The PDK used here is IHP SG13G2 with a modified .lib file: the timing, capacitance and power values were changed, while the .lef, .gds and wire RC files are unchanged. All results below are for the modified .lib, and differ from what the original PDK gives.

[src/rtl/bus_arbiter.sv]
// Single-beat arbiter sharing one bus slave port among three masters:
// M0 = instruction fetch, M1 = load/store unit, M2 = CLINT/debug/DMA.
// Drives BusRequest/BusUsedEnd pulses for the pipeline controller and
// aborts a transaction with an error response if the slave never answers.
// Optional macro BUS_ARB_ROUND_ROBIN_EN selects round-robin arbitration;
// without it the arbiter uses fixed priority M1 > M2 > M0.
module bus_arbiter #(
    parameter int unsigned ADDR_W         = 64,
    parameter int unsigned DATA_W         = 64,
    parameter int unsigned TIMEOUT_CYCLES = 255
) (
    input  logic                    clk_i,
    input  logic                    rst_i,
    input  logic [2:0]              req_i,
    input  logic [3*ADDR_W-1:0]     addr_i,
    input  logic [2:0]              wen_i,
    input  logic [3*DATA_W-1:0]     wdata_i,
    input  logic [3*(DATA_W/8)-1:0] wstrb_i,
    output logic [2:0]              ack_o,
    output logic [DATA_W-1:0]       rdata_o,
    output logic                    err_o,
    output logic                    slv_valid_o,
    output logic [ADDR_W-1:0]       slv_addr_o,
    output logic                    slv_wen_o,
    output logic [DATA_W-1:0]       slv_wdata_o,
    output logic [DATA_W/8-1:0]     slv_wstrb_o,
    input  logic                    slv_ready_i,
    input  logic [DATA_W-1:0]       slv_rdata_i,
    output logic                    bus_request_o,
    output logic                    bus_used_end_o,
    output logic [1:0]              owner_o
);

    localparam int unsigned STRB_W = DATA_W / 8;
    localparam int unsigned CNT_W  = 16;

    localparam logic [1:0] StIdle = 2'd0;
    localparam logic [1:0] StBusy = 2'd1;
    localparam logic [1:0] StResp = 2'd2;

    localparam logic [1:0] OwnerNone = 2'd3;

    // Last BUSY cycle index before the timeout fires
    localparam logic [CNT_W-1:0] CntLast = CNT_W'(TIMEOUT_CYCLES - 1);

    logic [1:0]        state_q, state_d;
    logic [1:0]        owner_q, owner_d;
    logic [CNT_W-1:0]  cnt_q, cnt_d;
    logic [DATA_W-1:0] rdata_q, rdata_d;
    logic              err_q, err_d;
    logic              bus_req_q, bus_req_d;
    logic [1:0]        winner;

`ifdef BUS_ARB_ROUND_ROBIN_EN
    logic [1:0] ptr_q, ptr_d;
    logic [1:0] cand1, cand2;

    function automatic logic [1:0] next_idx(input logic [1:0] p);
        return (p == 2'd2) ? 2'd0 : p + 2'd1;
    endfunction

    // Search upward modulo 3 starting just after the last winner
    always_comb begin
        cand1 = next_idx(ptr_q);
        cand2 = next_idx(cand1);
        if (req_i[cand1]) begin
            winner = cand1;
        end else if (req_i[cand2]) begin
            winner = cand2;
        end else begin
            winner = ptr_q;
        end
    end

    // Pointer follows the most recent grant
    always_comb begin
        ptr_d = ptr_q;
        if (state_q == StIdle && req_i != 3'b000) begin
            ptr_d = winner;
        end
    end

    // Round-robin pointer register
    always_ff @(posedge clk_i) begin
        if (rst_i) begin
            ptr_q <= 2'd0;
        end else begin
            ptr_q <= ptr_d;
        end
    end
`else
    // Fixed priority: load/store beats the DMA port, fetch goes last
    always_comb begin
        if (req_i[1]) begin
            winner = 2'd1;
        end else if (req_i[2]) begin
            winner = 2'd2;
        end else begin
            winner = 2'd0;
        end
    end
`endif

    // Next-state logic for the IDLE -> BUSY -> RESP transaction sequence
    always_comb begin
        state_d   = state_q;
        owner_d   = owner_q;
        cnt_d     = cnt_q;
        rdata_d   = rdata_q;
        err_d     = err_q;
        bus_req_d = 1'b0;
        case (state_q)
            StIdle: begin
                if (req_i != 3'b000) begin
                    owner_d   = winner;
                    cnt_d     = '0;
                    state_d   = StBusy;
                    bus_req_d = (winner != 2'd0);
                end
            end
            StBusy: begin
                cnt_d = cnt_q + 1'b1;
                // A response in the timeout cycle still counts as a success
                if (slv_ready_i) begin
                    rdata_d = slv_rdata_i;
                    err_d   = 1'b0;
                    state_d = StResp;
                end else if (cnt_q == CntLast) begin
                    rdata_d = '0;
                    err_d   = 1'b1;
                    state_d = StResp;
                end
            end
            StResp: begin
                cnt_d   = '0;
                owner_d = OwnerNone;
                state_d = StIdle;
            end
            default: begin
                cnt_d   = '0;
                owner_d = OwnerNone;
                state_d = StIdle;
            end
        endcase
    end

    // State registers; reset abandons any transaction in flight
    always_ff @(posedge clk_i) begin
        if (rst_i) begin
            state_q   <= StIdle;
            owner_q   <= OwnerNone;
            cnt_q     <= '0;
            rdata_q   <= '0;
            err_q     <= 1'b0;
            bus_req_q <= 1'b0;
        end else begin
            state_q   <= state_d;
            owner_q   <= owner_d;
            cnt_q     <= cnt_d;
            rdata_q   <= rdata_d;
            err_q     <= err_d;
            bus_req_q <= bus_req_d;
        end
    end

    // Route the owner's request fields to the slave port
    always_comb begin
        slv_addr_o  = '0;
        slv_wen_o   = 1'b0;
        slv_wdata_o = '0;
        slv_wstrb_o = '0;
        case (owner_q)
            2'd0: begin
                slv_addr_o  = addr_i[0*ADDR_W +: ADDR_W];
                slv_wen_o   = wen_i[0];
                slv_wdata_o = wdata_i[0*DATA_W +: DATA_W];
                slv_wstrb_o = wstrb_i[0*STRB_W +: STRB_W];
            end
            2'd1: begin
                slv_addr_o  = addr_i[1*ADDR_W +: ADDR_W];
                slv_wen_o   = wen_i[1];
                slv_wdata_o = wdata_i[1*DATA_W +: DATA_W];
                slv_wstrb_o = wstrb_i[1*STRB_W +: STRB_W];
            end
            2'd2: begin
                slv_addr_o  = addr_i[2*ADDR_W +: ADDR_W];
                slv_wen_o   = wen_i[2];
                slv_wdata_o = wdata_i[2*DATA_W +: DATA_W];
                slv_wstrb_o = wstrb_i[2*STRB_W +: STRB_W];
            end
            default: ;
        endcase
    end

    // Status outputs decoded from the registered state
    always_comb begin
        slv_valid_o    = (state_q == StBusy);
        ack_o          = (state_q == StResp) ? (3'b001 << owner_q) : 3'b000;
        bus_used_end_o = (state_q == StResp) && (owner_q == 2'd1 || owner_q == 2'd2);
        bus_request_o  = bus_req_q;
        rdata_o        = rdata_q;
        err_o          = err_q;
        owner_o        = owner_q;
    end

endmodule

[config.mk]
export PLATFORM = ihp-sg13g2
export DESIGN_NAME = bus_arbiter
export DESIGN_NICKNAME = d
export VERILOG_FILES = /design/src/rtl/bus_arbiter.sv
export SDC_FILE = /design/constraint.sdc
export NUM_CORES = 1
export LEC_CHECK = 0
export ABC_CLOCK_PERIOD_IN_PS = 1150
export BUFFER_PORTS_ARGS = -buffer_cell sg13g2_buf_2
export CORE_AREA = 25 25 209 212
export CTS_CLUSTER_SIZE = 7
export DETAILED_ROUTE_END_ITERATION = 16
export DIE_AREA = 0 0 234 237
export HOLD_SLACK_MARGIN = 0.02
export LIB_FILES = /design/modified/sg13g2_stdcell_typ_1p20V_25C.lib
export PLACE_DENSITY = 0.79
export SETUP_SLACK_MARGIN = 0.02
export SYNTH_ARGS = -nofsm -noshare
export SYNTH_HDL_FRONTEND = slang
export SYNTH_SLANG_ARGS = --single-unit
[constraint.sdc]
create_clock -name clk_i -period 1.15 [get_ports clk_i]
set_input_delay 0 -clock clk_i [delete_from_list [all_inputs] [get_ports clk_i]]
set_output_delay 0 -clock clk_i [all_outputs]
set_load 0.01 [all_outputs]
[ihp-sg13g2_excerpts/config.mk]
# Some lines of ihp-sg13g2/config.mk
# The design's config.mk overrides what is set with ?=.
export DONT_USE_CELLS += \
sg13g2_lgcp_1 \
sg13g2_sighold \
sg13g2_slgcp_1 \
sg13g2_dfrbp_2
export IO_PLACER_V ?= Metal2
export IO_PLACER_H ?= Metal3
export CORE_MARGIN ?= 17.5
export PLACE_DENSITY ?= 0.65
export MIN_ROUTING_LAYER    ?= Metal2
export MAX_ROUTING_LAYER    ?= Metal5
[ihp-sg13g2_excerpts/tech.lef]
# Some lines of ihp-sg13g2/lef/sg13g2_tech.lef
LAYER Metal1
  TYPE ROUTING ;
  DIRECTION HORIZONTAL ;
  PITCH 0.42 ;
  WIDTH 0.16 ;
END Metal1
LAYER Metal2
  TYPE ROUTING ;
  DIRECTION VERTICAL ;
  PITCH 0.48 ;
  WIDTH 0.20 ;
END Metal2
LAYER Metal3
  TYPE ROUTING ;
  DIRECTION HORIZONTAL ;
  PITCH 0.42 ;
  WIDTH 0.20 ;
END Metal3
LAYER Metal4
  TYPE ROUTING ;
  DIRECTION VERTICAL ;
  PITCH 0.48 ;
  WIDTH 0.20 ;
END Metal4
LAYER Metal5
  TYPE ROUTING ;
  DIRECTION HORIZONTAL ;
  PITCH 0.42 ;
  WIDTH 0.20 ;
END Metal5
# Some lines of ihp-sg13g2/lef/sg13g2_stdcell.lef
SITE CoreSite
  CLASS CORE ;
  SIZE 0.48 BY 3.78 ;
END CoreSite
[ihp-sg13g2_excerpts/setRC.tcl]
# Some lines of ihp-sg13g2/setRC.tcl
# Resistance in kohm and capacitance in pF, per um of wire. Final timing uses extracted values instead.
set_layer_rc -layer Metal2 -resistance 2.53519E-03 -capacitance 1.69121E-04
set_layer_rc -layer Metal3 -resistance 1.54329E-03 -capacitance 1.82832E-04
set_layer_rc -layer Metal4 -resistance 6.31424E-04 -capacitance 1.66454E-04
set_layer_rc -layer Metal5 -resistance 6.84051E-04 -capacitance 8.57431E-05
set_wire_rc -signal -resistance 2.07259E-03 -capacitance 1.73072E-04
set_wire_rc -clock -resistance 2.48603E-03 -capacitance 1.44812E-04
[ihp-sg13g2_excerpts/modified/cells.lib]
/* Modified .lib (not the original IHP SG13G2 values) */
/* Excerpt of the modified library that the flow read. Cells: for some kinds of gate, the type with
   the most total area after synthesis of the first run. Some cells of the worst setup path after
   synthesis of the first run are included. Delay tables are given for some arcs of that path, cut
   to the rows and columns near its slews and loads. Where several tables fit an arc's edges, the
   slowest sets its delay; tables that set no delay on this path are left out. Further tables are
   examples, with their first few index points only. Everything else is left out. */
/* /design/modified/sg13g2_stdcell_typ_1p20V_25C.lib (modified) */
library (sg13g2_stdcell_typ_1p20V_25C) {
  delay_model : table_lookup;
  capacitive_load_unit (1,pf);
  leakage_power_unit : "1pW";
  time_unit : "1ns";
  voltage_unit : "1V";
  nom_voltage : 1.2;
  power_lut_template (POWER_7x7ds1) {
    variable_1 : input_transition_time;
    variable_2 : total_output_net_capacitance;
  }
  lu_table_template (TIMING_DELAY_7x7ds1) {
    variable_1 : input_net_transition;
    variable_2 : total_output_net_capacitance;
  }
  power_lut_template (passive_POWER_7x1ds1) {
    variable_1 : input_transition_time;
  }
  cell (sg13g2_a21oi_1) {
    area : 9.072;
    cell_leakage_power : 76.6996;
    pin (Y) {
      direction : "output";
      function : "!((A1*A2)+B1)";
      timing () {
        related_pin : "A1";
        timing_sense : negative_unate;
        timing_type : combinational;
        cell_rise (TIMING_DELAY_7x7ds1) {
          index_1 ("0.0186, 0.0966");
          index_2 ("0.001, 0.0234");
          values ( \
            "0.0384664, 0.146536", \
            "0.0595712, 0.173153" \
          );
        }
      }
      internal_power () {
        related_pin : "B1";
        rise_power (POWER_7x7ds1) {
          index_1 ("0.0186, 0.0966, 0.174");
          index_2 ("0.001, 0.0234");
          values ( \
            "0.00196225, 0.00235377", \
            "0.00191024, 0.00213601", \
            "0.00204499, 0.00206903" \
          );
        }
      }
    }
    pin (A1) {
      direction : "input";
      capacitance : 0.00358656;
    }
    pin (A2) {
      direction : "input";
      capacitance : 0.00362889;
    }
    pin (B1) {
      direction : "input";
      capacitance : 0.00342517;
    }
  }
  cell (sg13g2_and2_1) {
    area : 9.072;
    cell_leakage_power : 156.875;
    pin (X) {
      direction : "output";
      function : "(A*B)";
    }
    pin (A) {
      direction : "input";
      capacitance : 0.00305107;
    }
    pin (B) {
      direction : "input";
      capacitance : 0.00304334;
    }
  }
  cell (sg13g2_and4_1) {
    area : 14.5152;
    pin (X) {
      direction : "output";
      function : "(A*B*C*D)";
      timing () {
        related_pin : "B";
        timing_sense : positive_unate;
        timing_type : combinational;
        cell_rise (TIMING_DELAY_7x7ds1) {
          index_1 ("0.0186, 0.0966");
          index_2 ("0.001, 0.0234");
          values ( \
            "0.117376, 0.193933", \
            "0.144482, 0.221301" \
          );
        }
      }
    }
    pin (A) {
      direction : "input";
      capacitance : 0.00284372;
    }
    pin (B) {
      direction : "input";
      capacitance : 0.00299495;
    }
    pin (C) {
      direction : "input";
      capacitance : 0.00298943;
    }
    pin (D) {
      direction : "input";
      capacitance : 0.00299898;
    }
  }
  cell (sg13g2_buf_1) {
    area : 7.2576;
    cell_leakage_power : 124.658;
    pin (X) {
      direction : "output";
      function : "A";
    }
    pin (A) {
      direction : "input";
      capacitance : 0.00276134;
    }
  }
  cell (sg13g2_buf_2) {
    area : 9.072;
    pin (X) {
      direction : "output";
      function : "A";
      timing () {
        related_pin : "A";
        timing_sense : positive_unate;
        timing_type : combinational;
        cell_rise (TIMING_DELAY_7x7ds1) {
          index_1 ("0.0186, 0.0966, 0.174");
          index_2 ("0.001, 0.0468, 0.078");
          values ( \
            "0.0414905, 0.0933895, 0.125776", \
            "0.0691962, 0.121895, 0.154246", \
            "0.0871224, 0.140917, 0.173318" \
          );
        }
        cell_fall (TIMING_DELAY_7x7ds1) {
          index_1 ("0.0186, 0.0966, 0.174");
          index_2 ("0.001, 0.0468, 0.078");
          values ( \
            "0.0451753, 0.0907003, 0.116702", \
            "0.0720232, 0.11851, 0.144575", \
            "0.0896747, 0.137571, 0.163749" \
          );
        }
      }
    }
    pin (A) {
      direction : "input";
      capacitance : 0.0031955;
    }
  }
  cell (sg13g2_dfrbpq_1) {
    area : 48.9888;
    cell_leakage_power : 530.937;
    pin (Q) {
      direction : "output";
      function : "IQ";
      timing () {
        related_pin : "CLK";
        timing_sense : non_unate;
        timing_type : rising_edge;
        cell_rise (TIMING_DELAY_7x7ds1) {
          index_1 ("0.0186, 0.0966");
          index_2 ("0.001, 0.0234");
          values ( \
            "0.112545, 0.15952", \
            "0.139596, 0.186985" \
          );
        }
      }
    }
    pin (CLK) {
      direction : "input";
      capacitance : 0.00376676;
      internal_power () {
        rise_power (passive_POWER_7x1ds1) {
          index_1 ("0.0186, 0.0966");
          values ( \
            "0.00894791, 0.00863501" \
          );
        }
      }
    }
    pin (D) {
      direction : "input";
      capacitance : 0.00193068;
    }
    pin (RESET_B) {
      direction : "input";
      capacitance : 0.00691786;
    }
    ff (IQ,IQN) {
      clear : "RESET_B'";
      clocked_on : "CLK";
      next_state : "D";
    }
  }
  cell (sg13g2_inv_1) {
    area : 5.4432;
    cell_leakage_power : 82.5342;
    pin (Y) {
      direction : "output";
      function : "!(A)";
      timing () {
        related_pin : "A";
        timing_sense : negative_unate;
        timing_type : combinational;
        cell_rise (TIMING_DELAY_7x7ds1) {
          index_1 ("0.0186, 0.0966");
          index_2 ("0.001, 0.0234, 0.039");
          values ( \
            "0.0170687, 0.0704644, 0.106354", \
            "0.0330617, 0.105725, 0.143044" \
          );
        }
      }
    }
    pin (A) {
      direction : "input";
      capacitance : 0.00278143;
    }
  }
  cell (sg13g2_mux2_1) {
    area : 18.144;
    cell_leakage_power : 253.729;
    pin (X) {
      direction : "output";
      function : "(!S*A0)+(S*A1)";
      timing () {
        related_pin : "S";
        timing_sense : negative_unate;
        timing_type : combinational;
        when : "(A0 * !A1)";
        cell_fall (TIMING_DELAY_7x7ds1) {
          index_1 ("0.0966, 0.174");
          index_2 ("0.001, 0.0234, 0.039");
          values ( \
            "0.106635, 0.147558, 0.170033", \
            "0.119825, 0.160675, 0.183242" \
          );
        }
      }
    }
    pin (A0) {
      direction : "input";
      capacitance : 0.00361472;
    }
    pin (A1) {
      direction : "input";
      capacitance : 0.00374999;
    }
    pin (S) {
      direction : "input";
      capacitance : 0.0065654;
    }
  }
  cell (sg13g2_nand2_1) {
    area : 7.2576;
    cell_leakage_power : 73.121;
    pin (Y) {
      direction : "output";
      function : "!(A*B)";
    }
    pin (A) {
      direction : "input";
      capacitance : 0.00308795;
    }
    pin (B) {
      direction : "input";
      capacitance : 0.00318659;
    }
  }
  cell (sg13g2_nand4_1) {
    area : 10.8864;
    pin (Y) {
      direction : "output";
      function : "!(A*B*C*D)";
      timing () {
        related_pin : "B";
        timing_sense : negative_unate;
        timing_type : combinational;
        cell_fall (TIMING_DELAY_7x7ds1) {
          index_1 ("0.0186, 0.0966");
          index_2 ("0.001, 0.0234");
          values ( \
            "0.0762088, 0.266642", \
            "0.103902, 0.300911" \
          );
        }
      }
    }
    pin (A) {
      direction : "input";
      capacitance : 0.003072;
    }
    pin (B) {
      direction : "input";
      capacitance : 0.00322106;
    }
    pin (C) {
      direction : "input";
      capacitance : 0.0032411;
    }
    pin (D) {
      direction : "input";
      capacitance : 0.00320929;
    }
  }
  cell (sg13g2_nor2b_1) {
    area : 9.072;
    cell_leakage_power : 130.258;
    pin (Y) {
      direction : "output";
      function : "!(A+!B_N)";
    }
    pin (A) {
      direction : "input";
      capacitance : 0.00309889;
    }
    pin (B_N) {
      direction : "input";
      capacitance : 0.00240189;
    }
  }
  cell (sg13g2_nor4_1) {
    area : 10.8864;
    pin (Y) {
      direction : "output";
      function : "!(A+B+C+D)";
      timing () {
        related_pin : "D";
        timing_sense : negative_unate;
        timing_type : combinational;
        cell_rise (TIMING_DELAY_7x7ds1) {
          index_1 ("0.0186, 0.0966");
          index_2 ("0.001, 0.0234");
          values ( \
            "0.0598772, 0.286175", \
            "0.0804219, 0.307574" \
          );
        }
      }
    }
    pin (A) {
      direction : "input";
      capacitance : 0.00316595;
    }
    pin (B) {
      direction : "input";
      capacitance : 0.00318318;
    }
    pin (C) {
      direction : "input";
      capacitance : 0.00315067;
    }
    pin (D) {
      direction : "input";
      capacitance : 0.00300255;
    }
  }
  cell (sg13g2_o21ai_1) {
    area : 9.072;
    cell_leakage_power : 96.2464;
    pin (Y) {
      direction : "output";
      function : "!((A1+A2)*B1)";
      timing () {
        related_pin : "A1";
        timing_sense : negative_unate;
        timing_type : combinational;
        cell_rise (TIMING_DELAY_7x7ds1) {
          index_1 ("0.0186, 0.0966");
          index_2 ("0.001, 0.0234");
          values ( \
            "0.0447838, 0.14983", \
            "0.0638834, 0.171541" \
          );
        }
      }
      internal_power () {
        related_pin : "B1";
        rise_power (POWER_7x7ds1) {
          index_1 ("0.0186, 0.0966");
          index_2 ("0.001, 0.0234, 0.039");
          values ( \
            "0.00226124, 0.00294696, 0.00293678", \
            "0.00205646, 0.00263182, 0.00268385" \
          );
        }
      }
    }
    pin (A1) {
      direction : "input";
      capacitance : 0.00343898;
    }
    pin (A2) {
      direction : "input";
      capacitance : 0.00340741;
    }
    pin (B1) {
      direction : "input";
      capacitance : 0.00327382;
    }
  }
  cell (sg13g2_or3_1) {
    area : 12.7008;
    cell_leakage_power : 106.073;
    pin (X) {
      direction : "output";
      function : "(A+B+C)";
      timing () {
        related_pin : "A";
        timing_sense : positive_unate;
        timing_type : combinational;
        cell_rise (TIMING_DELAY_7x7ds1) {
          index_1 ("0.0186, 0.0966, 0.174");
          index_2 ("0.001, 0.0234, 0.039");
          values ( \
            "0.0406705, 0.0832841, 0.110821", \
            "0.0664285, 0.109291, 0.136803", \
            "0.0839406, 0.127491, 0.154979" \
          );
        }
      }
    }
    pin (A) {
      direction : "input";
      capacitance : 0.00262017;
    }
    pin (B) {
      direction : "input";
      capacitance : 0.00255291;
    }
    pin (C) {
      direction : "input";
      capacitance : 0.00242711;
    }
  }
  cell (sg13g2_tiehi) {
    area : 7.2576;
    cell_leakage_power : 77.8086;
    pin (L_HI) {
      direction : "output";
      function : "1";
    }
  }
  cell (sg13g2_xnor2_1) {
    area : 14.5152;
    cell_leakage_power : 171.395;
    pin (Y) {
      direction : "output";
      function : "!(A^B)";
      timing () {
        related_pin : "A";
        timing_sense : non_unate;
        timing_type : combinational;
        cell_rise (TIMING_DELAY_7x7ds1) {
          index_1 ("0.0186, 0.0966, 0.174");
          index_2 ("0.001, 0.0234");
          values ( \
            "0.042429, 0.145404", \
            "0.0639115, 0.170495", \
            "0.0772568, 0.192166" \
          );
        }
      }
    }
    pin (A) {
      direction : "input";
      capacitance : 0.00601532;
    }
    pin (B) {
      direction : "input";
      capacitance : 0.00544449;
    }
  }
}
The following results are with the modified .lib, not the original.
# After elaboration in Yosys (flattened, before gate mapping)
# Cells that the tools add are included.
# Widths: inputs -> output; s select.
# op_classes
n_mux,19
reduce_logical,11
eq_ne,7
bitwise_logic,3
add_sub_neg,1
shift,1
# ops
cell,count
$pmux 64 s3,2
$mux 64,2
$pmux 16 s2,1
$pmux 8 s3,1
$add 16x1->16 const B,1
$eq 16x8->1 const B,1
$mux 16,1
$mux 2,6
$pmux 2 s2,2
$reduce_and 2->1,3
$eq 2x1->1 const B,2
$eq 2x2->1 const B,2
$logic_not 2->1,2
$reduce_bool 2->1,2
$mux 3,1
$ne 3x1->1 const B,1
$not 1->1,3
$pmux 1 s3,1
$reduce_bool 3->1,1
$reduce_or 3->1,1
$shl 1x2->3 const A,1
$mux 1,2
$ne 2x2->1 const B,1
$logic_and 1x1->1,1
$logic_or 1x1->1,1
# word_totals
output_inout_bits,210
regBits,86

# Logic depth before layout (Yosys ltp)
# Gate-level depths: netlist of the first run.
# logic_depth
depth_word,4
mapped_depth,7

# Worst setup path after synthesis of the first run
# Ideal clock, no wire load.
# synth_timing
path_type,register to register
startpoint,register cnt_q[4]
endpoint,register cnt_q[14]
path_slack_ps,302
setup_time_ps,85
t_arrival_ps,763
required_time_ps,1065
stages_incl_launch_ff,7
path_cell_list,dfrbpq_1 -> and4_1 -> buf_2 -> nand4_1 -> buf_2 -> nor4_1 -> mux2_1
# synth_via
elab_chain_cells,2
# synth_lines
element,line,source
"start, declared",48,"logic [CNT_W-1:0] cnt_q, cnt_d;"
"start signal, assigned",159,cnt_q <= cnt_d;
$add 16x1->16,122,cnt_d = cnt_q + 1'b1;
$pmux 16 s2,112,case (state_q)
# Every way passes these cells.
# A chain may end at the register's enable or synchronous reset.

# Worst setup path in the final report of the first run
# layout_timing
startpoint,"register owner_q[0], in the netlist owner_o[0]"
endpoint,output slv_wdata_o[22]
# layout_via
elab_chain_cells,2
word_cells_on_any_way,4
# layout_lines
element,line,source
"start, declared",47,"logic [1:0] owner_q, owner_d;"
"start signal, assigned",151,owner_q <= OwnerNone;
"start signal, assigned",158,owner_q <= owner_d;
$eq 2x2->1 (tied with other cells),172,case (owner_q)
$pmux 64 s3 (*),172,
"end, declared",25,"output logic [DATA_W-1:0] slv_wdata_o,"
# Mark *: on every way between the ends. The rest lies on a longest branch, timed or not.

# The excerpt's cells in the synthesized netlist of the first run
# synth_cells_by_type
cell,count,area_um2
dfrbpq_1,86,4213.0
o21ai_1,219,1986.8
a21oi_1,148,1342.7
and2_1,140,1270.1
nand2_1,147,1066.9
buf_1,94,682.2
nor2b_1,65,589.7
buf_2,15,136.1
or3_1,7,88.9
inv_1,12,65.3
mux2_1,3,54.4
nand4_1,5,54.4
xnor2_1,2,29.0
nor4_1,2,21.8
and4_1,1,14.5
tiehi,1,7.3
types not in the excerpt (11),178,1837.4
total,1125,13460.4

# Worst setup path after synthesis of the first run, arc by arc
# Ideal clock, no wire load.
# synth_launch
path_type,register to register
launch_clk_at_ns,0.0000
# synth_path_arcs
cell,arc,edges,in_slew_ns,load_pF,cell_delay_ns
dfrbpq_1,CLK to Q,rise to rise,0.0000,0.0156,0.1367
and4_1,B to X,rise to rise,0.0528,0.0032,0.1370
buf_2,A to X,rise to rise,0.0368,0.0162,0.0653
nand4_1,B to Y,rise to fall,0.0334,0.0031,0.0998
buf_2,A to X,fall to fall,0.0845,0.0203,0.0874
nor4_1,D to Y,fall to rise,0.0335,0.0066,0.1207
mux2_1,S to X,rise to fall,0.1455,0.0019,0.1167
# synth_path_end
t_arrival_ns,0.7635
required_time_ns,1.0652
path_slack_ns,0.3017

The following results are with the modified .lib, not the original.
==> metrics.txt, run 1 <==
status finished, violations left; failing checks max-fanout violations; Mean Syn Cell Area 12.0 um^2; max-fanout violation count 1; HP Class input pin to output pin; Cell Chain, Critical Path buf_1 -> buf_1 -> buf_1 -> and2_1 -> a21oi_1 -> o21ai_1 -> buf_2; Tot GR Track Use 16.5%; Final HPWL DP 63,400 um; vias 12,200; Placer Congestion 0.792; Peak VDD IR 8.40 mV; slowest CP cell dfrbpq_2; fmax 948 MHz; worst slew pin tran 228 ps; RSZ-0062 raised after global routing false; #FFs+latches synth 86; Crit path arrival time 1060 ps; die area 55,500 um^2; # setup viols final 0; ant diodes 0; share of cells above drive strength 1 36.6%; Detail Route Antenna Nets 0; global-route wire length before repair 98,000 um; die width 234 um; largest net degree at the start of global routing 17; max_slew headroom 90.9%; H-tree depth 4; MaxCap Viol Count 0; cell taking the most area after synthesis dfrbpq_1; compound-cell area share of the yosys netlist 30.2%; crit path launch type flop; core area 34,000 um^2; Cells after Synth 1,125; PortBufs 690; Num Clock Sinks 86; multiplexer share of the synthesized area 0.404%; Die Ht 237 um; R2R Path End owner_o[1]; synthesized area 13,500 um^2; DRT Pass-1 Iters 5; TritonCTS buffer count 17; # DRC 0; post-route cell area 22,800 um^2; CTS tree built; initial core utilization 39.6%; CTS Root Cell buf_8; Cells after DPL 1,957; reg2reg start state_q[0]; critical path's largest stage delay 170 ps; Boundary Pins 691; Synth area leaders dfrbpq_1 (31%), o21ai_1 (15%), a21oi_1 (10%), and2_1 (9.4%), nand2_1 (7.9%); critical path startpoint owner_o[0]; Final Instance Count excl. Fillers 2,058; largest family of logic cells by synthesized area simple AND/OR/NAND/NOR gates; setup ws final 94.9 ps; # Taps 0; DRT iter0 DRCs 1,433; fin. max-slew vios 0; FF-to-FF setup slack 110 ps; WL final 73,400 um; PD cells 509 nW/um^2; global route overflow 0; initial antenna violation count 0; Clock Skews 7.25 ps; pre-CTS setup slack 58.1 ps; synthesis warning total 1; vias in the first global route 11,300; Worst setup endpoint slv_wdata_o[22]; CP dominant cell by count buf_1; Yosys top cell area share 31.3%; period utilisation layout 91.7%; commonest non-fill, non-tap cell in the layout buf_2; fillers 1,790; XOR/XNOR share of the synthesized area 0.216%; leakage 1060 nW; most frequent cells in the layout buf_2 (716), o21ai_1 (219), a21oi_1 (148); area post-placement 20,700 um^2; fin nets 2,531; Crit Path Class flop to output pin; worst-skew pair later-pin latency 230 ps; CP Max Fanout 7; Tmin final 1060 ps; Setup TNS 0 ps; Worst EP required 1150 ps; final hold vios 0; row cnt 49; Synth cell types 27; Worst Setup End Kind output pin; R2R cell count 5; Clock transition at path regs 20 ps; area share of and/or/nand/nor cells after synthesis 30.2%; WL per Instance 35.7 um; Area Overhead vs Synth 69.5%; CTS max path bufs 2; Via-to-Cell Ratio 5.92; sequential area share after synthesis 31.3%
-- state kept, by name, summed over array words and instances (netlist names) --
signal         count
bus_request_o      1
cnt_q             16
err_o              1
owner_o            2
rdata_o           64
state_q            2
-- per-layer routing --
layer | routed length, um | part of all wire, % | vias up | GRT usage (%)
Metal5 | 432 | 0.59 | - | 0.331
Metal4 | 6530 | 8.9 | 36 | 2.54
Metal3 | 32800 | 45 | 691 | 26.1
Metal2 | 33700 | 46 | 5725 | 38.5
Metal1 | - | - | 5734 | -
-- final cells by class --
class	count	area, um^2	area share, %
Sequential cell	86	4220	18.5
Tie cell	86	624	2.74
Clock buffer	27	894	3.92
Inverter	12	67.1	0.294
Multi-Input combinational cell	911	8220	36.0
Timing Repair Buffer	936	8790	38.5
-- synth_stat cells --
master	n
o21ai_1	219
a22oi_1	64
nor2_2	2
nor2b_1	65
dfrbpq_1	86
tiehi	1
or4_1	3
inv_1	12
or2_1	4
a21o_1	3
buf_1	94
a21oi_1	148
mux2_1	3
nand2_1	147
xnor2_1	2
and3_1	4
and2_1	140
nor4_1	2
or3_1	7
nand3_1	70
buf_2	15
and4_1	1
nand2b_1	2
nand4_1	5
nor2_1	13
nor3_1	7
buf_8	6
-- power by group --
| group | switching, mW | internal, mW | total (mW) |
|---|---|---|---|
| registers | 0.186 | 3.62 | 3.81 |
| clock network | 1.16 | 2.34 | 3.50 |
| logic | 2.42 | 1.90 | 4.32 |
| total | 3.76 | 7.86 | 11.6 |
-- worst min-delay path by stage --
stage | startpoint | endpoint | slack [ps] | depth (start not counted)
after floorplan | addr_i[128] | slv_addr_o[0] | 70 | 2
after global placement | slv_rdata_i[50] | rdata_o[50] | 150 | 3
after detailed placement | slv_rdata_i[22] | rdata_o[22] | 150 | 3
after CTS | addr_i[132] | slv_addr_o[4] | 160 | 4
after global routing | addr_i[148] | slv_addr_o[20] | 170 | 4
final | addr_i[132] | slv_addr_o[4] | 170 | 4
-- cells by family (layout without fill, tap and decap cells) --
family          after synthesis  after routing
simple gates                472            472
compound gates              434            434
other cells                   1             86
mux                           3              3
buf+inv                     127            975
xor+xnor                      2              2
flops                        86             86
-- worst max-delay path: cells and delay by family (launching register included) --
| kind | cells | cell delay (ps) |
|---|---|---|
| simple gates | 1 | 100 |
| buf+inv | 4 | 430 |
| compound gates | 2 | 120 |
| flops | 1 | 170 |
-- what timing repair did --
item / 4_1_cts / 5_1_grt
resized for setup: 5 / 16
endpoints found under the hold margin: 69 / 0
hold buffers: 73 / 0
setup buffers: 0 / 1
pin swaps: 0 / 1
setup endpoints to repair: 27 / 140
-- stage by stage --
stage               power [mW]  hold slack (ps)  utilization [%]
detailed placement        7.85              154             60.9
finish                    11.6              165             67.2
CTS                       11.5              164             67.1
global placement          7.78              150             60.9
global route              12.1              172             67.2
floorplan                 5.72             72.2                -
No activity file was read; power rests on OpenSTA's default activity.
==> run 2, diff against run 1 <==
--- a/config.mk
+++ b/config.mk
@@ -5,6 +5,7 @@
 export SDC_FILE = /design/constraint.sdc
 export NUM_CORES = 1
 export LEC_CHECK = 0
+export ABC_AREA = 1
 export ABC_CLOCK_PERIOD_IN_PS = 1150
 export BUFFER_PORTS_ARGS = -buffer_cell sg13g2_buf_2
 export CORE_AREA = 25 25 209 212
@@ -13,7 +14,7 @@
 export DIE_AREA = 0 0 234 237
 export HOLD_SLACK_MARGIN = 0.02
 export LIB_FILES = /design/modified/sg13g2_stdcell_typ_1p20V_25C.lib
-export PLACE_DENSITY = 0.79
+export PLACE_DENSITY = 0.74
 export SETUP_SLACK_MARGIN = 0.02
 export SYNTH_ARGS = -nofsm -noshare
 export SYNTH_HDL_FRONTEND = slang
The following results are with the modified .lib, not the original.
==> run 2 against run 1 <==
Effect of this change: the flow still finishes with violations (max-fanout violations); critical endpoint is now slv_wdata_o[51]; sequential power down 7.3%; largest power group is now registers; synthesized cell count fell by 8.2%; highest routed layer unchanged; critical path depth unchanged; die area did not move; non-clock buffer count shrank 42; clock skew hardly changed; routed wire length fell by 9.6%.
==> metrics.txt, run 2 <==
#FFs+latches synth 86 (unchanged); PD cells 496 nW/um^2 (was 509 nW/um^2); setup ws final 105 ps (was 94.9 ps); critical path's largest stage delay 170 ps (about the same); vias 10,800 (was 12,200); status finished, violations left (unchanged); PortBufs 690 (unchanged); global-route wire length before repair 88,800 um (was 98,000 um); commonest non-fill, non-tap cell in the layout buf_2 (unchanged); Cell Chain, Critical Path nor2b_2 -> buf_8 -> buf_2 -> buf_2 -> nand2_1 -> nand3_1 -> buf_2 (was buf_1 -> buf_1 -> buf_1 -> and2_1 -> a21oi_1 -> o21ai_1 -> buf_2); Peak VDD IR 13.4 mV (was 8.40 mV); Detail Route Antenna Nets 0 (unchanged); cell taking the most area after synthesis dfrbpq_1 (unchanged); WL final 66,300 um (was 73,400 um); share of cells above drive strength 1 40.3% (was 36.6%); H-tree depth 4 (unchanged); Setup TNS 0 ps (unchanged); Post-synth top cells nand2_1 (479), nand3_1 (141), dfrbpq_1 (86), o21ai_1 (79), a21oi_1 (67) (was o21ai_1 (219), a21oi_1 (148), nand2_1 (147), and2_1 (140), buf_1 (94)); fin. max-slew vios 0 (unchanged); buffers plus inverters on the worst setup path 4 (unchanged); Boundary Pins 691 (unchanged); row cnt 49 (unchanged); die width 234 um (unchanged); Metal3 WL 28,700 um (was 32,800 um); WL per Instance 33.8 um (was 35.7 um); fmax 957 MHz (was 948 MHz); synthesized area 11,900 um^2 (was 13,500 um^2); Final HPWL DP 57,600 um (was 63,400 um); Worst EP required 1150 ps (about the same); Worst Setup End Kind output pin (unchanged); MaxCap Viol Count 0 (unchanged); ant diodes 0 (unchanged); Die Ht 237 um (unchanged); Yosys top cell area share 35.4% (was 31.3%); RSZ-0062 raised after global routing true (was false); crit path launch type flop (unchanged); CP dominant cell by count buf_2 (was buf_1); CTS Root Cell buf_8 (unchanged); initial core utilization 35.0% (was 39.6%); CTS tree built (unchanged); CTS max path bufs 2 (unchanged); Clock Skews 7.08 ps (was 7.25 ps); DRT Pass-1 Iters 4 (was 5); period utilisation layout 90.9% (was 91.7%); most frequent cell after synthesis nand2_1 (was o21ai_1); HP Class input pin to output pin (unchanged); pre-CTS setup slack 178 ps (was 58.1 ps); max-fanout violation count 1 (unchanged); failing checks max-fanout violations (unchanged); Synth cell types 27 (unchanged); delay-heaviest family, CP buffers and inverters (unchanged); fin nets 2,435 (was 2,531); Cells after Synth 1,033 (was 1,125); slowest CP cell dfrbpq_1 (was dfrbpq_2); Tmin final 1050 ps (was 1060 ps); most frequent cells in the layout buf_2 (727), nand2_1 (479), nand3_1 (141) (was buf_2 (716), o21ai_1 (219), a21oi_1 (148)); worst-skew pair later-pin latency 230 ps (about the same); Num Clock Sinks 86 (unchanged); initial antenna violation count 0 (unchanged); max_slew headroom 91.4% (was 90.9%); Largest register FFs 64 (unchanged); largest net degree at the start of global routing 17 (unchanged); vias in the first global route 10,200 (was 11,300); Tot GR Track Use 14.9% (was 16.5%); Mean Syn Cell Area 11.5 um^2 (was 12.0 um^2); TritonCTS buffer count 17 (unchanged); Synth Flop Type dfrbpq_1 (unchanged); core area 34,000 um^2 (unchanged); Crit path arrival time 1050 ps (was 1060 ps); Via-to-Cell Ratio 5.52 (was 5.92); Metal4 wire len 4590 um (was 6530 um); Clock transition at path regs 20 ps (about the same); sequential area share after synthesis 35.4% (was 31.3%); CP Max Fanout 8 (was 7); Crit Path Class flop to output pin (unchanged); synthesis warning total 1 (unchanged); Synth area leaders dfrbpq_1 (35%), nand2_1 (29%), nand3_1 (11%), o21ai_1 (6.0%), a21oi_1 (5.1%) (was dfrbpq_1 (31%), o21ai_1 (15%), a21oi_1 (10%), and2_1 (9.4%), nand2_1 (7.9%)); global route overflow 0 (unchanged); DRT iter0 DRCs 982 (was 1,433); Placer Congestion 0.772 (was 0.792); worst slew pin tran 217 ps (was 228 ps); die area 55,500 um^2 (unchanged); # DRC 0 (unchanged); setup repair bufs after CTS 0 (unchanged); final hold vios 0 (unchanged); Metal2 WL 32,400 um (was 33,700 um); # Taps 0 (unchanged); leakage 1190 nW (was 1060 nW); # setup viols final 0 (unchanged); Area Overhead vs Synth 78.3% (was 69.5%)
-- run 2: changes by cell type after synthesis, sizes merged, moves of 6 or more --
cell / before / now
nor3: 7 / 14
or3: 7 / 1
nor2b: 65 / 8
nand2: 147 / 483
nand3: 70 / 141
nor2: 15 / 38
o21ai: 219 / 79
and2: 140 / 3
buf: 115 / 77
inv: 12 / 29
a22oi: 64 / 1
a21oi: 148 / 68
-- run 2: path summary, 6_finish.rpt --
kind | slack (ps) | start | to | depth (start not counted)
hold / removal | 190 | wdata_i[111] | slv_wdata_o[47] | 4
hold reg to reg | 220 | rdata_o[63] | rdata_o[63] | 2
setup reg to reg | 190 | cnt_q[2] | rdata_o[61] | 9
setup / recovery | 100 | owner_o[0] | slv_wdata_o[51] | 7
-- run 2: final cells by class --
class,count,area (um^2)
repair buffers,894,8500
multi-input cells,840,6790
flip-flops and latches,86,4210
tie cells,86,624
fillers,1876,12800
inverters,29,180
clock buffers,27,894
-- run 2: what timing repair did --
action                     4_1_cts  5_1_grt
gates resized for setup          0       32
hold endpoints to repair        73        0
setup endpoints to repair        0      100
hold buffers                    69        0
-- run 2: cells by family after synthesis --
kind of cell	synth area share, %
AND/OR/NAND/NOR	45.7
flip-flops	35.4
buffers and inverters	7.46
AO/OA/AOI/OAI	11.4
other	0.0610
-- run 2: per-layer routing --
layer   global-route usage [%]  vias up  part of all wire, %
Metal1                       -     5177                    -
Metal2                    36.2     5136                   49
Metal3                    23.0      493                   43
Metal4                    1.49       30                  6.9
Metal5                   0.544        -                  1.0
-- run 2: worst reg2reg max path, stage by stage (launching register included) --
cell,delay [ps]
dfrbpq_1,140
inv_2,30
nor2_1,50
nand3_1,80
nor2_1,80
a21oi_2,120
buf_2,110
buf_1,100
o21ai_1,80
a21oi_1,60
-- run 2: per-stage QoR --
step / power [mW] / cell area [um^2] / utilization [%] / hold slack [ps] / cells
after floorplan: 4.86 / 12500 / - / 84.6 / 1118
after global placement: 6.73 / 19100 / 56.3 / 149 / 1866
after detailed placement: 6.77 / 19100 / 56.3 / 151 / 1866
after CTS: 10.5 / 21100 / 62.2 / 158 / 1962
after global routing: 10.9 / 21200 / 62.4 / 178 / 1962
final: 10.5 / 21200 / 62.4 / 190 / 1962
-- run 2: power breakdown --
part / switching (mW) / internal, mW
Clock: 1.18 / 2.34
Sequential: 0.0727 / 3.46
Combinational: 1.96 / 1.51
Total: 3.21 / 7.30
==> run 3, diff against run 2 <==
--- a/config.mk
+++ b/config.mk
@@ -7,14 +7,13 @@
 export LEC_CHECK = 0
 export ABC_AREA = 1
 export ABC_CLOCK_PERIOD_IN_PS = 1150
-export BUFFER_PORTS_ARGS = -buffer_cell sg13g2_buf_2
-export CORE_AREA = 25 25 209 212
+export BUFFER_PORTS_ARGS = -buffer_cell sg13g2_buf_1
+export CORE_MARGIN = 25
+export CORE_UTILIZATION = 30
 export CTS_CLUSTER_SIZE = 7
 export DETAILED_ROUTE_END_ITERATION = 16
-export DIE_AREA = 0 0 234 237
 export HOLD_SLACK_MARGIN = 0.02
 export LIB_FILES = /design/modified/sg13g2_stdcell_typ_1p20V_25C.lib
-export PLACE_DENSITY = 0.74
 export SETUP_SLACK_MARGIN = 0.02
 export SYNTH_ARGS = -nofsm -noshare
 export SYNTH_HDL_FRONTEND = slang
The following results are with the modified .lib, not the original.
==> run 3 against run 2 <==
Effect of this change: clock-buffer cell count unchanged; cell area decreased by 5.9%; largest cell class unchanged; highest routed layer unchanged; critical endpoint is now slv_addr_o[0]; setup slack worse by 15 ps; flip-flop and latch count stayed put; the run still ends with max-fanout violations unresolved.
==> metrics.txt, run 3 (synthesized netlist as in run 2, its figures left out) <==
WL per Instance 32.8 um (was 33.8 um); CP Max Fanout 8 (unchanged); leakage 1640 nW (was 1190 nW); Via-to-Cell Ratio 5.36 (was 5.52); TritonCTS buffer count 17 (unchanged); R2R Path End rdata_o[32] (was rdata_o[61]); die area 62,000 um^2 (was 55,500 um^2); crit path launch type flop (unchanged); Clock Skews 4.75 ps (was 7.08 ps); PD cells 507 nW/um^2 (was 496 nW/um^2); CTS Root Cell buf_8 (unchanged); ant diodes 0 (unchanged); Crit Path Class flop to output pin (unchanged); utilization after layout 51.2% (was 62.4%); Largest register FFs 64 (unchanged); Tmin final 1060 ps (was 1050 ps); vias 10,500 (was 10,800); # setup viols final 0 (unchanged); Num Clock Sinks 86 (unchanged); Tot GR Track Use 12.9% (was 14.9%); FF-to-FF setup slack 180 ps (was 190 ps); Boundary Pins 691 (unchanged); pre-CTS setup slack 180 ps (was 178 ps); reg2reg start cnt_q[11] (was cnt_q[2]); HP Class input pin to flop (was input pin to output pin); initial antenna violation count 0 (unchanged); row cnt 52 (was 49); # DRC 0 (unchanged); setup repair bufs after CTS 0 (unchanged); status finished, violations left (unchanged); initial core utilization 30.5% (was 35.0%); Setup TNS 0 ps (unchanged); global-route wire length before repair 85,900 um (was 88,800 um); core area 39,000 um^2 (was 34,000 um^2); Clock transition at path regs 20 ps (about the same); H-tree depth 4 (unchanged); fin nets 2,434 (was 2,435); critical path startpoint owner_o[0] (unchanged); worst-skew pair later-pin latency 230 ps (about the same); Area Overhead vs Synth 67.9% (was 78.3%); CP Depth 8 (was 7); fmax 943 MHz (was 957 MHz); WL final 64,400 um (was 66,300 um); Worst setup endpoint slv_addr_o[0] (was slv_wdata_o[51]); vias in the first global route 10,100 (was 10,200); period utilisation layout 92.2% (was 90.9%); Final HPWL DP 57,200 um (was 57,600 um); Worst Setup End Kind output pin (unchanged); global route overflow 0 (unchanged); CTS max path bufs 2 (unchanged); DRT iter0 DRCs 785 (was 982); setup ws final 89.7 ps (was 105 ps); CP dominant cell by count buf_2 (unchanged); max_slew headroom 90.5% (was 91.4%); Crit path arrival time 1060 ps (was 1050 ps); max-fanout violation count 1 (unchanged); Peak VDD IR 18.8 mV (was 13.4 mV); final hold vios 0 (unchanged); PortBufs 690 (unchanged); buffers plus inverters on the worst setup path 5 (was 4); Placer Congestion 0.776 (was 0.772); most frequent cells in the layout buf_1 (787), nand2_1 (478), nand3_1 (141) (was buf_2 (727), nand2_1 (479), nand3_1 (141)); delay-heaviest family, CP buffers and inverters (unchanged); RSZ-0062 raised after global routing true (unchanged); commonest non-fill, non-tap cell in the layout buf_1 (was buf_2); Detail Route Antenna Nets 0 (unchanged); Cell Chain, Critical Path nor2_1 -> buf_8 -> buf_2 -> buf_4 -> buf_2 -> nand2_1 -> nand3_1 -> buf_1 (was nor2b_2 -> buf_8 -> buf_2 -> buf_2 -> nand2_1 -> nand3_1 -> buf_2); failing checks max-fanout violations (unchanged); Die Ht 249 um (was 237 um); share of cells above drive strength 1 4.90% (was 40.3%); die width 249 um (was 234 um); critical path's largest stage delay 150 ps (was 170 ps); # Taps 0 (unchanged); R2R cell count 8 (was 9); MaxCap Viol Count 0 (unchanged); fillers 2,401 (was 1,876); worst slew pin tran 237 ps (was 217 ps); largest net degree at the start of global routing 17 (unchanged); Worst EP required 1150 ps (about the same); DRT Pass-1 Iters 5 (was 4); slowest CP cell dfrbpq_1 (unchanged); fin. max-slew vios 0 (unchanged); CTS tree built (unchanged)
## run 3: changes by cell type in the layout (fill, tap and decap cells not counted), sizes merged
| cell | delta |
|---|---|
| dlygate4sd3 | -1 |
## run 3: per-layer routing
layer	up-vias	global-route usage (%)	share of wire, %	wire length (um)
Metal1	5172	-	-	-
Metal4	14	0.993	6.9	4430
Metal3	436	20.7	45	29100
Metal5	-	0.235	0.56	360
Metal2	4880	30.7	47	30500
## run 3: metrics by stage
step	instances	hold slack, ps	area [um^2]	power [mW]
finish	1961	59.3	20000	10.1
global route	1961	62.1	20000	10.6
CTS	1961	32.1	19900	10.1
detailed placement	1866	150	17900	6.41
global placement	1865	146	17900	6.40
floorplan	1118	84.6	12500	4.86
## run 3: worst min-delay path by stage
stage,start,endpoint,slack [ps],depth (start not counted)
after floorplan,req_i[2],bus_request_o,80,2
after global placement,slv_rdata_i[9],rdata_o[9],150,3
after detailed placement,slv_rdata_i[31],rdata_o[31],150,3
after CTS,slv_ready_i,rdata_o[42],30,4
after global routing,slv_ready_i,rdata_o[41],60,4
final,slv_ready_i,rdata_o[42],60,4
## run 3: where the power goes
part | total, mW | internal [mW] | switching [mW]
logic | 3.07 | 1.16 | 1.91
clock network | 3.52 | 2.34 | 1.18
registers | 3.52 | 3.46 | 0.0677
## run 3: timing repair
item,4_1_cts,5_1_grt
hold endpoints to repair,68,0
setup endpoints to repair,16,76
hold buffers,68,0
gates resized for setup,3,21
## run 3: cell type report
class / count / area, um^2 / share of cell area, %
inverter: 29 / 180 / 0.900
multi-input combinational: 840 / 6790 / 34.0
timing repair buffer: 893 / 7260 / 36.4
tie: 86 / 624 / 3.13
sequential: 86 / 4210 / 21.1
clock buffer: 27 / 894 / 4.48
## run 3: worst reg2reg max path, delay by kind of cell (launching register included)
family	cells	stage delay [ps]
AO/OA/AOI/OAI	3	270
AND/OR/NAND/NOR	3	250
buffers and inverters	2	210
flip-flops	1	140
